`config.mk`:
```
export PLATFORM = ihp-sg13g2
export DESIGN_NAME = babbage_bcd_conv
export DESIGN_NICKNAME = d
export VERILOG_FILES = /design/src/rtl/babbage_bcd_conv.sv
export SDC_FILE = /design/constraint.sdc
export NUM_CORES = 1
export LEC_CHECK = 0
export BUFFER_PORTS_ARGS = -buffer_cell sg13g2_buf_2
export CAP_MARGIN = 20
export CORE_MARGIN = 20
export CORE_UTILIZATION = 60
export CTS_CLUSTER_DIAMETER = 200
export DETAILED_ROUTE_END_ITERATION = 12
export MAX_ROUTING_LAYER = Metal4
export PLACE_DENSITY = 0.82
export SLEW_MARGIN = 0
export SYNTH_ARGS = -nofsm -noshare
export SYNTH_HDL_FRONTEND = slang
export SYNTH_SLANG_ARGS = --single-unit
```
`constraint.sdc`:
```
create_clock -name clk -period 1.75 [get_ports clk]
set_input_delay 0.0875 -clock clk [delete_from_list [all_inputs] [get_ports clk]]
set_output_delay 0.0875 -clock clk [all_outputs]
set_load 0.1 [all_outputs]
```
`src/rtl/babbage_bcd_conv.sv`:
```
// Sequential binary-to-BCD converter (shift-add-3) with start/done/rdy handshake.
// Optional sticky overflow output enabled by defining BABBAGE_BCD_OVF_EN.
module babbage_bcd_conv #(
    parameter int BIN_WIDTH = 12,
    parameter int DIGITS    = 4
) (
    input  logic                  clk,
    input  logic                  arst_n,
    input  logic                  start,
    input  logic [BIN_WIDTH-1:0]  bin,
    output logic [4*DIGITS-1:0]   bcd,
    output logic                  done,
    output logic                  rdy
`ifdef BABBAGE_BCD_OVF_EN
    ,
    output logic                  ovf
`endif
);

    localparam int BCD_W = 4 * DIGITS;
    localparam int CNT_W = $clog2(BIN_WIDTH + 1);

    localparam logic [1:0] ST_IDLE = 2'd0;
    localparam logic [1:0] ST_CONV = 2'd1;
    localparam logic [1:0] ST_DONE = 2'd2;

    logic [1:0]           state_q, state_d;
    logic [BIN_WIDTH-1:0] sh_q, sh_d;
    logic [BCD_W-1:0]     work_q, work_d;
    logic [CNT_W-1:0]     cnt_q, cnt_d;
    logic [BCD_W-1:0]     bcd_q, bcd_d;

    logic [BCD_W-1:0]     work_adj;
    logic [BCD_W-1:0]     work_shift;
    logic                 carry_out;

    // Add-3 correction per digit; a digit never exceeds 9 here, so 4 bits suffice.
    always_comb begin
        work_adj = work_q;
        for (int i = 0; i < DIGITS; i++) begin
            if (work_q[4*i +: 4] >= 4'd5) begin
                work_adj[4*i +: 4] = work_q[4*i +: 4] + 4'd3;
            end
        end
        {carry_out, work_shift} = {work_adj, sh_q[BIN_WIDTH-1]};
    end

`ifdef BABBAGE_BCD_OVF_EN
    logic flag_q, flag_d;
    logic ovf_q, ovf_d;
`endif

    always_comb begin
        // NOTE: every always_comb output gets a default first so no latch is inferred.
        state_d = state_q;
        sh_d    = sh_q;
        work_d  = work_q;
        cnt_d   = cnt_q;
        bcd_d   = bcd_q;
`ifdef BABBAGE_BCD_OVF_EN
        flag_d  = flag_q;
        ovf_d   = ovf_q;
`endif
        case (state_q)
            ST_IDLE: begin
                if (start) begin
                    sh_d    = bin;
                    work_d  = '0;
                    cnt_d   = CNT_W'(BIN_WIDTH);
                    state_d = ST_CONV;
`ifdef BABBAGE_BCD_OVF_EN
                    flag_d  = 1'b0;
`endif
                end
            end
            ST_CONV: begin
                sh_d   = sh_q << 1;
                work_d = work_shift;
                cnt_d  = cnt_q - 1'b1;
`ifdef BABBAGE_BCD_OVF_EN
                flag_d = flag_q | carry_out;
`endif
                if (cnt_q == CNT_W'(1)) begin
                    bcd_d   = work_shift;
                    state_d = ST_DONE;
`ifdef BABBAGE_BCD_OVF_EN
                    ovf_d   = flag_q | carry_out;
`endif
                end
            end
            ST_DONE: state_d = ST_IDLE;
            default: state_d = ST_IDLE;
        endcase
    end

    // NOTE: sequential state uses non-blocking assignments only.
    always_ff @(posedge clk or negedge arst_n) begin
        if (!arst_n) begin
            state_q <= ST_IDLE;
            sh_q    <= '0;
            work_q  <= '0;
            cnt_q   <= '0;
            bcd_q   <= '0;
        end else begin
            state_q <= state_d;
            sh_q    <= sh_d;
            work_q  <= work_d;
            cnt_q   <= cnt_d;
            bcd_q   <= bcd_d;
        end
    end

`ifdef BABBAGE_BCD_OVF_EN
    always_ff @(posedge clk or negedge arst_n) begin
        if (!arst_n) begin
            flag_q <= 1'b0;
            ovf_q  <= 1'b0;
        end else begin
            flag_q <= flag_d;
            ovf_q  <= ovf_d;
        end
    end

    assign ovf = ovf_q;
`else
    // Top-digit carry is silently discarded in this build.
    logic unused_carry;
    assign unused_carry = carry_out;
`endif

    assign bcd  = bcd_q;
    assign done = (state_q == ST_DONE);
    assign rdy  = (state_q == ST_IDLE);

endmodule

```
---- After elaboration in Yosys (flattened, before gate mapping) ----
Cells that the tools add are included.
word-level totals
  logic and storage cells ................. 37
  register bits after elaboration ......... 50
  output and inout port bits .............. 18
cells by class
  muxes and demuxes ....................... 13
  add/sub/neg operators ................... 5
  eq/ne operators ......................... 5
  magnitude comparators ................... 4
  reduce and logical (&&, ||, !) cells .... 5
operators with widths
  kind                                                                   number
  16-bit one-hot mux with 2 select lines                                 1
  12-bit one-hot mux with 2 select lines                                 1
  4-bit by 3-bit >= comparator with 1-bit output, second input constant  4
  16-bit 2-to-1 mux                                                      1
  4-bit 2-to-1 mux                                                       4
  4-bit by 2-bit adder with 4-bit output, second input constant          3
  12-bit 2-to-1 mux                                                      1
  4-bit one-hot mux with 2 select lines                                  1
  2-bit AND reduction                                                    3
  4-bit by 1-bit equality test with 1-bit output, second input constant  1
  2-bit 2-to-1 mux                                                       2
  2-bit != test, second input constant                                   2
  2-bit one-hot mux with 2 select lines                                  1
  4-bit by 1-bit subtractor with 4-bit output, second input constant     1
  3-bit by 2-bit adder with 3-bit output, second input constant          1
  3-bit 2-to-1 mux                                                       1
  2-bit by 1-bit equality test with 1-bit output, second input constant  1
  2-bit equality test, second input constant                             1
  2-bit logical NOT                                                      1
  2-bit nonzero test                                                     1

---- Depth between registers and ports, before layout ----
Gate-level depths: netlist (run 1).
  depth after elaboration ................. 3
  gate-level depth with buffers ........... 7
  mapped depth without buffers ............ 4

---- Worst setup path before layout (run 1) ----
No wires, ideal clock.
  kind .................................... register to output
  start ................................... register state_q[1]
  end ..................................... output port done
  data arrival time ....................... 0.972 ns
  path slack .............................. 0.690 ns
  data required time ...................... 1.662 ns
  stages on the path, launching flop included .. 4
  cells stage by stage .................... dfrbpq_1 > buf_2 > inv_1 > nor2_1
between the ends
  word-level cells in the longest chain between the ends .. 1
RTL lines
  item                      RTL line  source
  start: declaration        27        logic [1:0] state_q, state_d;
  start signal: assignment  105       state_q <= state_d;
  2-bit equality test       132       assign done = (state_q == ST_DONE);
  end: declaration          12        output logic done,
No other way between the ends.

---- Worst setup path in the final report (run 1) ----
  start ................................... register state_q[0]
  end ..................................... register work_q[1]
between the ends
  word-level cells in the longest chain between the ends .. 3
  elaborated cells between the ends (all ways) .. 6
RTL lines
  item                                                                                        RTL line  source
  2-bit by 1-bit equality test with 1-bit output / 2-bit logical NOT (equally long branches)  64        case (state_q)
  2-bit nonzero test (no source line) / 2-bit != test (equally long branches)                 --
  2-bit AND reduction (no source line)                                                        --
  end signal: assignment                                                                      107       work_q <= work_d;
  end: declaration                                                                            29        logic [BCD_W-1:0] work_q, work_d;
Several ways; a longest one is shown, not always the timed one.
A chain may end at the register's enable or synchronous reset.

==> metrics.md, run 1 <==
| Metric | Value |
|---|---|
| Clk pwr share | 9.4% |
| Seq/Total Area, Yosys | 56.0% |
| Syn Inst Count | 244 |
| Root Buffer | buf_4 |
| Crit path required time | between 1500 and 2000 ps |
| Worst EP arrival | 1360 ps |
| Max cap viols | 0 |
| Sw frac | between 30% and 40% |
| Min-Delay Path Class | primary input to async pin |
| Cell Count, Final, Fillers Out | around 300 |
| Worst setup SP type | register |
| Internal Power | 3.05 mW |
| Port bufs | 32 |
| Antenna Cells | 0 |
| Max Fanout on Critical Path | 8 |
| RSZ-0062 raised after global routing | no |
| Longest Clk Path Bufs | 2 |
| Initial antenna violation count | 0 |
| Yosys reg bits | 50 |
| Max Fclk | 796 MHz |
| Layout Nets | 312 |
| Post-synthesis net count | 259 |
| DP HPWL | 5420 um |
| Worst skew pair latency | around 240 ps |
| Final Critical Period | 1260 ps |
| Cell Count Post-Placement | 286 |
| Final hold vios | 0 |
| Pins Over Slew Limit | 0 |
| Core area | 6740 sq um |
| Max-fanout violation count | 0 |
| Routed WL per cell | 23.2 um |
| Mapped Avg Cell Area | around 18 sq um |
| Crit path kind | register to register |
| Setup crit end kind | register |
| Setup tns final | 0 ps |
| First-pass GRT wire length | 11200 um |
| Gr ovfl total | 0 |
| P_sw | about 1.7 mW |
| P&R area growth vs syn | 10.7% |
| Starting Density | 64.9% |
| Max VDD drop | 15.4 mV |
| Relative slew slack | 86.9% |
| Largest net degree at the start of global routing | 9 |
| Drt drc | 0 |
| Count of hold-fix buffers inserted at cts | 0 |
| CTS Buf Count | 9 |
| Rows | 21 |
| DR vias/cell | 6.21 |
| Die Area | 15700 sq um |
| RD Place Congestion | 0.606 |
| Share of cells above drive strength 1 | 14.3% |
| Worst slew pin tran | 328 ps |
| Post-Route WL | 6980 um |
| Clock Sinks | 50 |
| Clk_skew | 5.41 ps |
| Largest cells by area after synthesis | dfrbpq_1 56%, o21ai_1 9.7%, mux2_1 7.5% |
| Setup Buffers After CTS | 0 |
| Mapped cell area | 4370 sq um |
| Synth Warn # | 1 |
| DR iter-0 viols | 120 |
| Share of power burned in registers | 52.2% |
| Taps Inserted | 0 |
| Netlist cell types | 23 |
| TritonCTS clock tree | built |
| Vias | 1869 |
| Synth area leader | dfrbpq_1 |
| Logic gate share of total power | 38.4% |
| Leakage power total | 150 nW |
| Final setup fails | 0 |
| Status | finished clean |
| Post_cts resized | 0 |
| Synth top area share | 56.0% |
| Routed Antenna Nets | 0 |
| Total Routing Usage GR | slightly below 9% |
| Period utilization | 71.8% |
| Die Span X | 125 um |
| Pwr Density | 988 nW/um^2 |
| H-tree depth | 3 |
| I/O pin count | 33 |
| Die height | 125 um |
| Detailed Routing Iterations Pass 1 | 4 |
| Worst-path clk slew | 50 ps |
| Vias in the first global route | 1869 |
## power by group through the flow
stage	logic, mW	registers [mW]	clock network (mW)
after floorplan	1.01	2.96	0
after global placement	1.80	2.50	0
after detailed placement	1.84	2.52	0
after CTS	1.85	2.49	0.456
after global routing	2.00	2.53	0.496
final	1.84	2.50	0.448
## cells by family (layout without fill, tap and decap cells)
group | after synthesis | in the layout | share of synthesized area (%)
muxes | 18 | 18 | 7.47
DFF | 50 | 50 | 56.0
and+or+nand+nor | 60 | 60 | 11.2
AOI/OAI and AO/OA | 84 | 84 | 18.6
buffers and inverters | 29 | 86 | 5.68
xor gates and xnor gates | 3 | 3 | 0.996
## worst max-delay path, cell delays in order (launching register included)
cell and delay, ps:
dfrbpq_1 240, o21ai_1 310, buf_2 210, buf_1 190
o21ai_1 120, o21ai_1 50
## cells in the mapped netlist (all sizes together)
cell    count
a21o        6
a21oi      14
a22oi      17
and2        1
and3        1
buf        16
dfrbpq     50
inv        13
mux2       18
nand2      20
nand2b      5
nand3       3
nand4       1
nor2       14
nor2b       5
nor3        9
o21ai      47
or2         1
xnor2       3
## cell type report
cell class              instances  area [sq um]
inverters                      13          70.8
clock buffers                   9           131
clock inverters                 6          32.7
repair buffers                 58           481
flip-flops and latches         50          2450
multi-input cells             165          1680
fillers                       288          1900
## cell usage in the layout (no fill, tap or decap)
cell type	count
and3_1	1
buf_4	9
mux2_1	18
buf_1	25
a21oi_1	14
buf_2	33
o21ai_1	47
inv_1	19
a22oi_1	17
nor3_1	9
or2_1	1
nand2b_1	5
nand2_1	20
a21o_1	6
xnor2_1	3
nand3_1	3
and2_1	1
nand4_1	1
dfrbpq_1	50
nor2_1	14
nor2b_1	4
nor2b_2	1
## state kept, by name (all words and copies together), names as in the netlist
name / count
sh_q: 12
cnt_q: 4
state_q: 2
work_q: 16
bcd: 16
## per-layer routing
metal   vias to the layer above  wire length (um)  global-route usage [%]
Metal4                        0                84                       0
Metal2                      840              3960                    16.8
Metal5                        -                 0                       -
Metal1                     1006                 -                       -
Metal3                       23              2940                    9.56
## path summary, 6_finish.rpt
| path | from | to | slack (ps) | cells past startpoint |
|---|---|---|---|---|
| setup reg to reg | state_q[0] | work_q[1] | 490 | 5 |
| setup / recovery | state_q[0] | work_q[1] | 490 | 5 |
| max in group asynchronous | arst_n | sh_q[0] | 1210 | 3 |
| hold reg to reg | bcd[1] | bcd[1] | 290 | 2 |
| hold / removal | arst_n | bcd[13] | 50 | 1 |
| min in group clk | bin[8] | sh_q[8] | 60 | 3 |
## per-stage QoR
stage                     hold slack [ps]  cell area (sq um)  util [%]  setup slack (ps)  total power [mW]
after floorplan                       185               4370         -               690              3.98
after global placement                272               4680      69.4               588              4.30
after detailed placement              279               4680      69.4               557              4.35
after CTS                            43.3               4840      71.8               526              4.80
after global routing                 31.0               4840      71.8               408              5.03
final                                47.1               4840      71.8               494              4.78
(Power assumes the default switching activity.)
==> run 2: changes to the inputs <==
- ABC_AREA: default -> 1
- CORE_UTILIZATION: 60 -> 51
- PLACE_DENSITY: 0.82 -> 0.74
- clock period: 1.75 -> 1.1 ns (I/O delays scaled with it)
==> run 2 against run 1 <==
  * Critical path type unchanged
  * Flip-flop and latch count is the same
  * Global-route usage shrank 0.76 points
  * Cell count grew 12%
  * Total power grew 59%
  * Wire length grew 1.3%
  * Fmax grew 26%
  * Critical endpoint is now bcd[4]
  * Setup slack lost 390 ps
  * Highest routed layer unchanged
  * Largest power group unchanged
  * Via count shrank 0.48%
  * Area after synthesis shrank 2.8%
  * Sequential share of layout area shrank 0.21 points
  * Synthesized cell count grew 11%
  * Register-to-register slack lost 390 ps
  * Largest cell class unchanged
==> metrics.md, run 2 <==
| Metric | Value |
|---|---|
| Longest Clk Path Bufs | 2 (unchanged) |
| Yosys reg bits | 50 (unchanged) |
| Seq/Total Area, Yosys | 57.6% (was 56.0%) |
| Rows | 23 (was 21) |
| Simple-Gate Fraction of Synth Area | 20.6% (was 11.2%) |
| Largest cells by area after synthesis | dfrbpq_1 58%, nand2_1 15%, o21ai_1 7.0% (was dfrbpq_1 56%, o21ai_1 9.7%, mux2_1 7.5%) |
| Max cap viols | 0 (unchanged) |
| Area after DPL | 4620 sq um (was 4680 sq um) |
| Netlist cell types | 19 (was 23) |
| Syn Inst Count | 270 (was 244) |
| Leakage power total | 211 nW (was 150 nW) |
| Max VDD drop | 13.8 mV (was 15.4 mV) |
| Post-synthesis mux area share | 0% (was 7.47%) |
| Starting Density | 53.9% (was 64.9%) |
| Root Buffer | buf_4 (unchanged) |
| Final Critical Period | 993 ps (was 1260 ps) |
| Total Routing Usage GR | 8.11% (was 8.87%) |
| Most instantiated cells after synthesis | 86 x nand2_1, 50 x dfrbpq_1, 37 x inv_1 (was 50 x dfrbpq_1, 47 x o21ai_1, 20 x nand2_1) |
| Worst setup SP type | register (unchanged) |
| Max Fanout on Critical Path | 7 (was 8) |
| Core area | 7890 sq um (was 6740 sq um) |
| Finished Core Util | 61.7% (was 71.8%) |
| DP HPWL | 5450 um (was 5420 um) |
| RR Endpoint | bcd[4] (was work_q[1]) |
| Largest net degree at the start of global routing | 9 (unchanged) |
| Post-synthesis xor/xnor area fraction | 2.39% (was 0.996%) |
| Layout Nets | 349 (was 312) |
| CTS Buf Count | 9 (unchanged) |
| Worst slew pin tran | 218 ps (was 328 ps) |
| Critical path destination | bcd[4] (was work_q[1]) |
| Hold Path Cell Cnt | 3 |
| Commonest non-fill, non-tap cell in the layout | nand2_1 (was dfrbpq_1) |
| Worst EP arrival | 1090 ps (was 1360 ps) |
| Largest family of logic cells by synthesized area | simple AND/OR/NAND/NOR gates (was compound AO/OA/AOI/OAI gates) |
| Pins Over Slew Limit | 0 (unchanged) |
| Final setup fails | 0 (unchanged) |
| Max-fanout violation count | 0 (unchanged) |
| Vias in the first global route | 1966 (was 1869) |
| Relative slew slack | 91.3% (was 86.9%) |
| Max Fclk | 1010 MHz (was 796 MHz) |
| Complex-gate fraction of the synthesized area | 11.4% (was 18.6%) |
| Final instance area | 4860 sq um (was 4840 sq um) |
| Period utilization | 90.3% (was 71.8%) |
| Clk_skew | 4.13 ps (was 5.41 ps) |
| DR iter-0 viols | 64 (was 120) |
| Worst setup path start | cnt_q[1] (was state_q[0]) |
| Worst-path clk slew | 50 ps (about the same) |
| Crit path required time | 1200 ps (was 1860 ps) |
| Drt drc | 0 (unchanged) |
| Share of cells above drive strength 1 | 17.5% (was 14.3%) |
| I/O pin count | 33 (unchanged) |
| Die Area | 17200 sq um (was 15700 sq um) |
| R2r setup slk | 110 ps (was 490 ps) |
| FF-to-FF Start | cnt_q[1] (was state_q[0]) |
| Count leader, synth | nand2_1 (was dfrbpq_1) |
| Setup tns final | 0 ps (unchanged) |
| Mapped Avg Cell Area | 15.7 sq um (was 17.9 sq um) |
| Routed WL per cell | 20.9 um (was 23.2 um) |
| Most frequent cells in the layout | 86 x nand2_1, 49 x dfrbpq_1, 43 x inv_1 (was 50 x dfrbpq_1, 47 x o21ai_1, 33 x buf_2) |
| Die Span X | 131 um (was 125 um) |
| Pwr Total | 7.59 mW (was 4.78 mW) |
| RSZ-0062 raised after global routing | no (unchanged) |
| Detailed Routing Iterations Pass 1 | 4 (unchanged) |
| Post-Route WL | 7070 um (was 6980 um) |
| Post-synthesis net count | 285 (was 259) |
| Crit path kind | register to register (unchanged) |
| Status | finished clean (unchanged) |
| RD Place Congestion | 0.612 (was 0.606) |
| Filler Cells Inserted | 434 (was 288) |
| Mapped cell area | 4250 sq um (was 4370 sq um) |
| Synth Warn # | 1 (unchanged) |
| Min-Delay Path Class | primary input to register (was primary input to async pin) |
| Synth top area share | 57.6% (was 56.0%) |
| Die height | 131 um (was 125 um) |
| Port bufs | 32 (unchanged) |
| Setup crit end kind | register (unchanged) |
| Worst skew pair latency | 230 ps (was 240 ps) |
| Vias | 1860 (was 1869) |
| TritonCTS clock tree | built (unchanged) |
| DR vias/cell | 5.50 (was 6.21) |
| Routed Antenna Nets | 0 (unchanged) |
| Post-synth top flop | dfrbpq_1 (unchanged) |
| First-pass GRT wire length | 11400 um (was 11200 um) |
| P&R area growth vs syn | 14.4% (was 10.7%) |
| Final hold vios | 0 (unchanged) |
| H-tree depth | 3 (unchanged) |
| Synth area leader | dfrbpq_1 (unchanged) |
| Reg2Reg Depth | 5 (unchanged) |
| Gr ovfl total | 0 (unchanged) |
| Initial antenna violation count | 0 (unchanged) |
| Clock Sinks | 50 (unchanged) |
| Taps Inserted | 0 (unchanged) |
| Antenna Cells | 0 (unchanged) |
| Pwr Density | 1560 nW/um^2 (was 988 nW/um^2) |
| Hold_ws | 18.4 ps (was 47.1 ps) |
run 2: per-stage QoR:
stage,setup WS [ps],std cells
2_1_floorplan,219,270
6_report,107,338
3_3_place_gp,127,317
3_5_place_dp,88.9,317
5_1_grt,9.86,338
4_1_cts,95.0,335
run 2: layout make-up:
cell class	instances	area, sq um	share of cell area (%)
Clock buffer	9	131	2.69
Clock inverter	6	32.7	0.671
Inverter	41	238	4.89
Multi-Input combinational cell	172	1470	30.2
Sequential cell	50	2450	50.4
Timing Repair Buffer	60	544	11.2
run 2: worst max-delay path, stage by stage (launching register included):
cell      delay (ps)
dfrbpq_1         220
nor4_2           190
nand2_2          130
buf_1            100
buf_1            120
o21ai_1          100
run 2: how the worst min path moves through the flow:
stage	end	from
finish	sh_q[10]	bin[10]
detailed placement	sh_q[0]	bin[0]
global placement	sh_q[0]	bin[0]
global route	sh_q[10]	bin[10]
floorplan	bcd[0]	arst_n
CTS	sh_q[10]	bin[10]
run 2: kinds of logic (layout without fill, tap and decap cells):
logic type | Yosys count | after routing
buf+inv | 48 | 116
flops | 50 | 50
compound gates | 52 | 52
simple gates | 113 | 113
xor+xnor | 7 | 7
run 2: report_power, final:
part	total (mW)	internal (mW)	switching (mW)
clock	0.713	0.318	0.395
combinational	2.96	0.813	2.15
sequential	3.92	3.64	0.285
total	7.59	4.77	2.83
run 2: what timing repair did:
item / CTS / global route
hold endpoints to repair: 3 / 0
endpoints found under the setup margin: 0 / 5
setup buffers: 0 / 3
gates resized for setup: 0 / 2
hold buffers: 3 / 0
run 2: routing by layer:
metal | wire length, um | track usage (%)
Metal3 | 3150 | 9.37
Metal4 | 86 | 0
Metal5 | 0 | -
Metal2 | 3830 | 14.5
==> run 3: changes to the inputs <==
--- a/config.mk
+++ b/config.mk
@@ -6,5 +6,4 @@
 export NUM_CORES = 1
 export LEC_CHECK = 0
-export ABC_AREA = 1
 export BUFFER_PORTS_ARGS = -buffer_cell sg13g2_buf_2
 export CAP_MARGIN = 20
@@ -15,4 +14,5 @@
 export MAX_ROUTING_LAYER = Metal4
 export PLACE_DENSITY = 0.74
+export RECOVER_POWER = 100
 export SLEW_MARGIN = 0
 export SYNTH_ARGS = -nofsm -noshare
==> constraint.sdc (replaced) <==
create_clock -name clk -period 1.1 [get_ports clk]
set_input_delay 0 -clock clk [delete_from_list [all_inputs] [get_ports clk]]
set_output_delay 0 -clock clk [all_outputs]
set_load 0.1 [all_outputs]
==> run 3 against run 2 <==
  * Core utilization rose by 0.76 points
  * Clock power increased by 0.7%
  * Count of clock-buffer cells in the layout did not move
  * Critical path type unchanged
  * Critical endpoint is now cnt_q[1]
  * Largest power group unchanged
==> metrics.md, run 3 (synthesis gave the netlist of run 1 again) <==
| Metric | Value |
|---|---|
| Core area | 8010 sq um (was 7890 sq um) |
| H-tree depth | 3 (unchanged) |
| Drt drc | 0 (unchanged) |
| Worst Path Buf+Inv | 2 (unchanged) |
| Final hold vios | 0 (unchanged) |
| Max layer used | Metal4 (unchanged) |
| Max cap viols | 0 (unchanged) |
| Starting Density | 54.6% (was 53.9%) |
| Critical Path, Cell by Cell | nor2b_2 > buf_1 > buf_2 > and2_1 > o21ai_1 > o21ai_1 (was nor4_2 > nand2_2 > buf_1 > buf_1 > o21ai_1) |
| Worst skew pair latency | 240 ps (was 230 ps) |
| P&R area growth vs syn | 14.4% (about the same) |
| Detailed Routing Iterations Pass 1 | 4 (unchanged) |
| Commonest non-fill, non-tap cell in the layout | dfrbpq_1 (was nand2_1) |
| Post-Route WL | 7390 um (was 7070 um) |
| TritonCTS clock tree | built (unchanged) |
| Final worst slack | 81.1 ps (was 107 ps) |
| Worst setup SP type | register (unchanged) |
| DP HPWL | 5540 um (was 5450 um) |
| Min-Delay Path Class | primary input to register (unchanged) |
| Leakage power total | 214 nW (was 211 nW) |
| Filler Cells Inserted | 418 (was 434) |
| CTS Buf Count | 9 (unchanged) |
| RD Place Congestion | 0.576 (was 0.612) |
| Worst EP arrival | 1130 ps (was 1090 ps) |
| I/O pin count | 33 (unchanged) |
| Max VDD drop | 15.7 mV (was 13.8 mV) |
| Max-fanout violation count | 0 (unchanged) |
| Vias | 1954 (was 1860) |
| Top Family by Delay on Critical Path | buffers and inverters (was simple AND/OR/NAND/NOR gates) |
| Antenna Cells | 0 (unchanged) |
| Pwr Density | 1530 nW/um^2 (was 1560 nW/um^2) |
| Slowest stage delay, CP | 200 ps (was 220 ps) |
| Max Fanout on Critical Path | 8 (was 7) |
| Worst-path clk slew | 50 ps (about the same) |
| Initial antenna violation count | 0 (unchanged) |
| First-pass GRT wire length | 12400 um (was 11400 um) |
| Metal4 Routed Length | 141 um (was 86 um) |
| Die height | 133 um (was 131 um) |
| Pre-CTS WS | 54.2 ps (was 88.9 ps) |
| Routed WL per cell | 23.3 um (was 20.9 um) |
| Layout Nets | 328 (was 349) |
| Share of cells above drive strength 1 | 10.4% (was 17.5%) |
| Setup Buffers After CTS | 0 (unchanged) |
| Worst slew pin tran | 431 ps (was 218 ps) |
| Most frequent cells in the layout | 50 x dfrbpq_1, 47 x o21ai_1, 44 x buf_1 (was 86 x nand2_1, 49 x dfrbpq_1, 43 x inv_1) |
| Die Area | 17600 sq um (was 17200 sq um) |
| Die Span X | 133 um (was 131 um) |
| Final setup fails | 0 (unchanged) |
| Max Fclk | 981 MHz (was 1010 MHz) |
| DR vias/cell | 6.16 (was 5.50) |
| Pwr Total | 7.63 mW (was 7.59 mW) |
| Final Critical Period | 1020 ps (was 993 ps) |
| Most Frequent Cell on Critical Path | o21ai_1 (was buf_1) |
| DR iter-0 viols | 86 (was 64) |
| Port bufs | 32 (unchanged) |
| DRT Metal2 WL | 4270 um (was 3830 um) |
| Routed Antenna Nets | 0 (unchanged) |
| Crit path kind | register to register (unchanged) |
| Metal3 routed WL | 2980 um (was 3150 um) |
| Vias in the first global route | 2049 (was 1966) |
| Clock Sinks | 50 (unchanged) |
| Total Routing Usage GR | 8.68% (was 8.11%) |
| Status | finished clean (unchanged) |
| Hold_ws | 48.0 ps (was 18.4 ps) |
| Taps Inserted | 0 (unchanged) |
| Crit path required time | 1210 ps (was 1200 ps) |
| Gr ovfl total | 0 (unchanged) |
| Relative slew slack | 82.8% (was 91.3%) |
| Period utilization | 92.6% (was 90.3%) |
| Setup tns final | 0 ps (unchanged) |
| Largest net degree at the start of global routing | 9 (unchanged) |
| Setup crit end kind | register (unchanged) |
| Root Buffer | buf_4 (unchanged) |
| Clk_skew | 5.41 ps (was 4.13 ps) |
| Longest Clk Path Bufs | 2 (unchanged) |
| Rows | 23 (unchanged) |
| RSZ-0062 raised after global routing | no (unchanged) |
| Pins Over Slew Limit | 0 (unchanged) |
| CP max-delay cell | dfrbpq_1 (unchanged) |
## run 3: changes by cell type in the layout (fill, tap and decap cells not counted), moves of 9 or more
cell	delta
buf_2	-13
nand2_1	-66
a22oi_1	+9
buf_1	+24
mux2_1	+18
o21ai_1	+14
nor3_1	+9
inv_1	-24
## run 3: path summary, 6_finish.rpt
check / endpoint / cells past startpoint / slack [ps] / from
setup / recovery: cnt_q[1] / 6 / 80 / state_q[0]
hold / removal: sh_q[4] / 3 / 50 / bin[4]
setup reg to reg: cnt_q[1] / 6 / 80 / state_q[0]
hold reg to reg: bcd[3] / 2 / 280 / bcd[3]
max in group asynchronous: sh_q[2] / 4 / 140 / arst_n
min in group asynchronous: work_q[5] / 2 / 420 / arst_n
## run 3: tightest hold or removal path, stage by stage
cell	delay (ps)
buf_2	50
mux2_1	90
mux2_1	90
## run 3: cell type report
cell class	count	area [sq um]	share of cell area, %
inverter	13	70.8	1.41
clock buffer	9	131	2.61
multi-input combinational	165	1680	33.5
clock inverter	6	32.7	0.653
timing repair buffer	74	642	12.8
sequential	50	2450	49.0
## run 3: metrics by stage
step / utilization [%] / std cells / area, sq um
6_report: 62.4 / 317 / 5000
3_5_place_dp: 59.5 / 295 / 4760
5_1_grt: 62.4 / 317 / 5000
4_1_cts: 62.9 / 317 / 5040
3_3_place_gp: 59.5 / 295 / 4760
2_1_floorplan: - / 244 / 4370
## run 3: per-layer routing
layer	up-vias	GRT usage (%)
Metal5	-	-
Metal4	0	0
Metal3	31	8.89
Metal2	882	17.1
Metal1	1041	-
## run 3: power by group
group	internal, mW	switching (mW)	total (mW)
clock	0.318	0.400	0.718
combinational	0.989	1.96	2.95
sequential	3.56	0.401	3.96
total	4.87	2.76	7.63
## run 3: what timing repair did
action / 4_1_cts / 5_1_grt
endpoints found under the setup margin: 0 / 3
gates resized for setup: 0 / 3
endpoints found under the hold margin: 8 / 0
hold buffers: 7 / 0
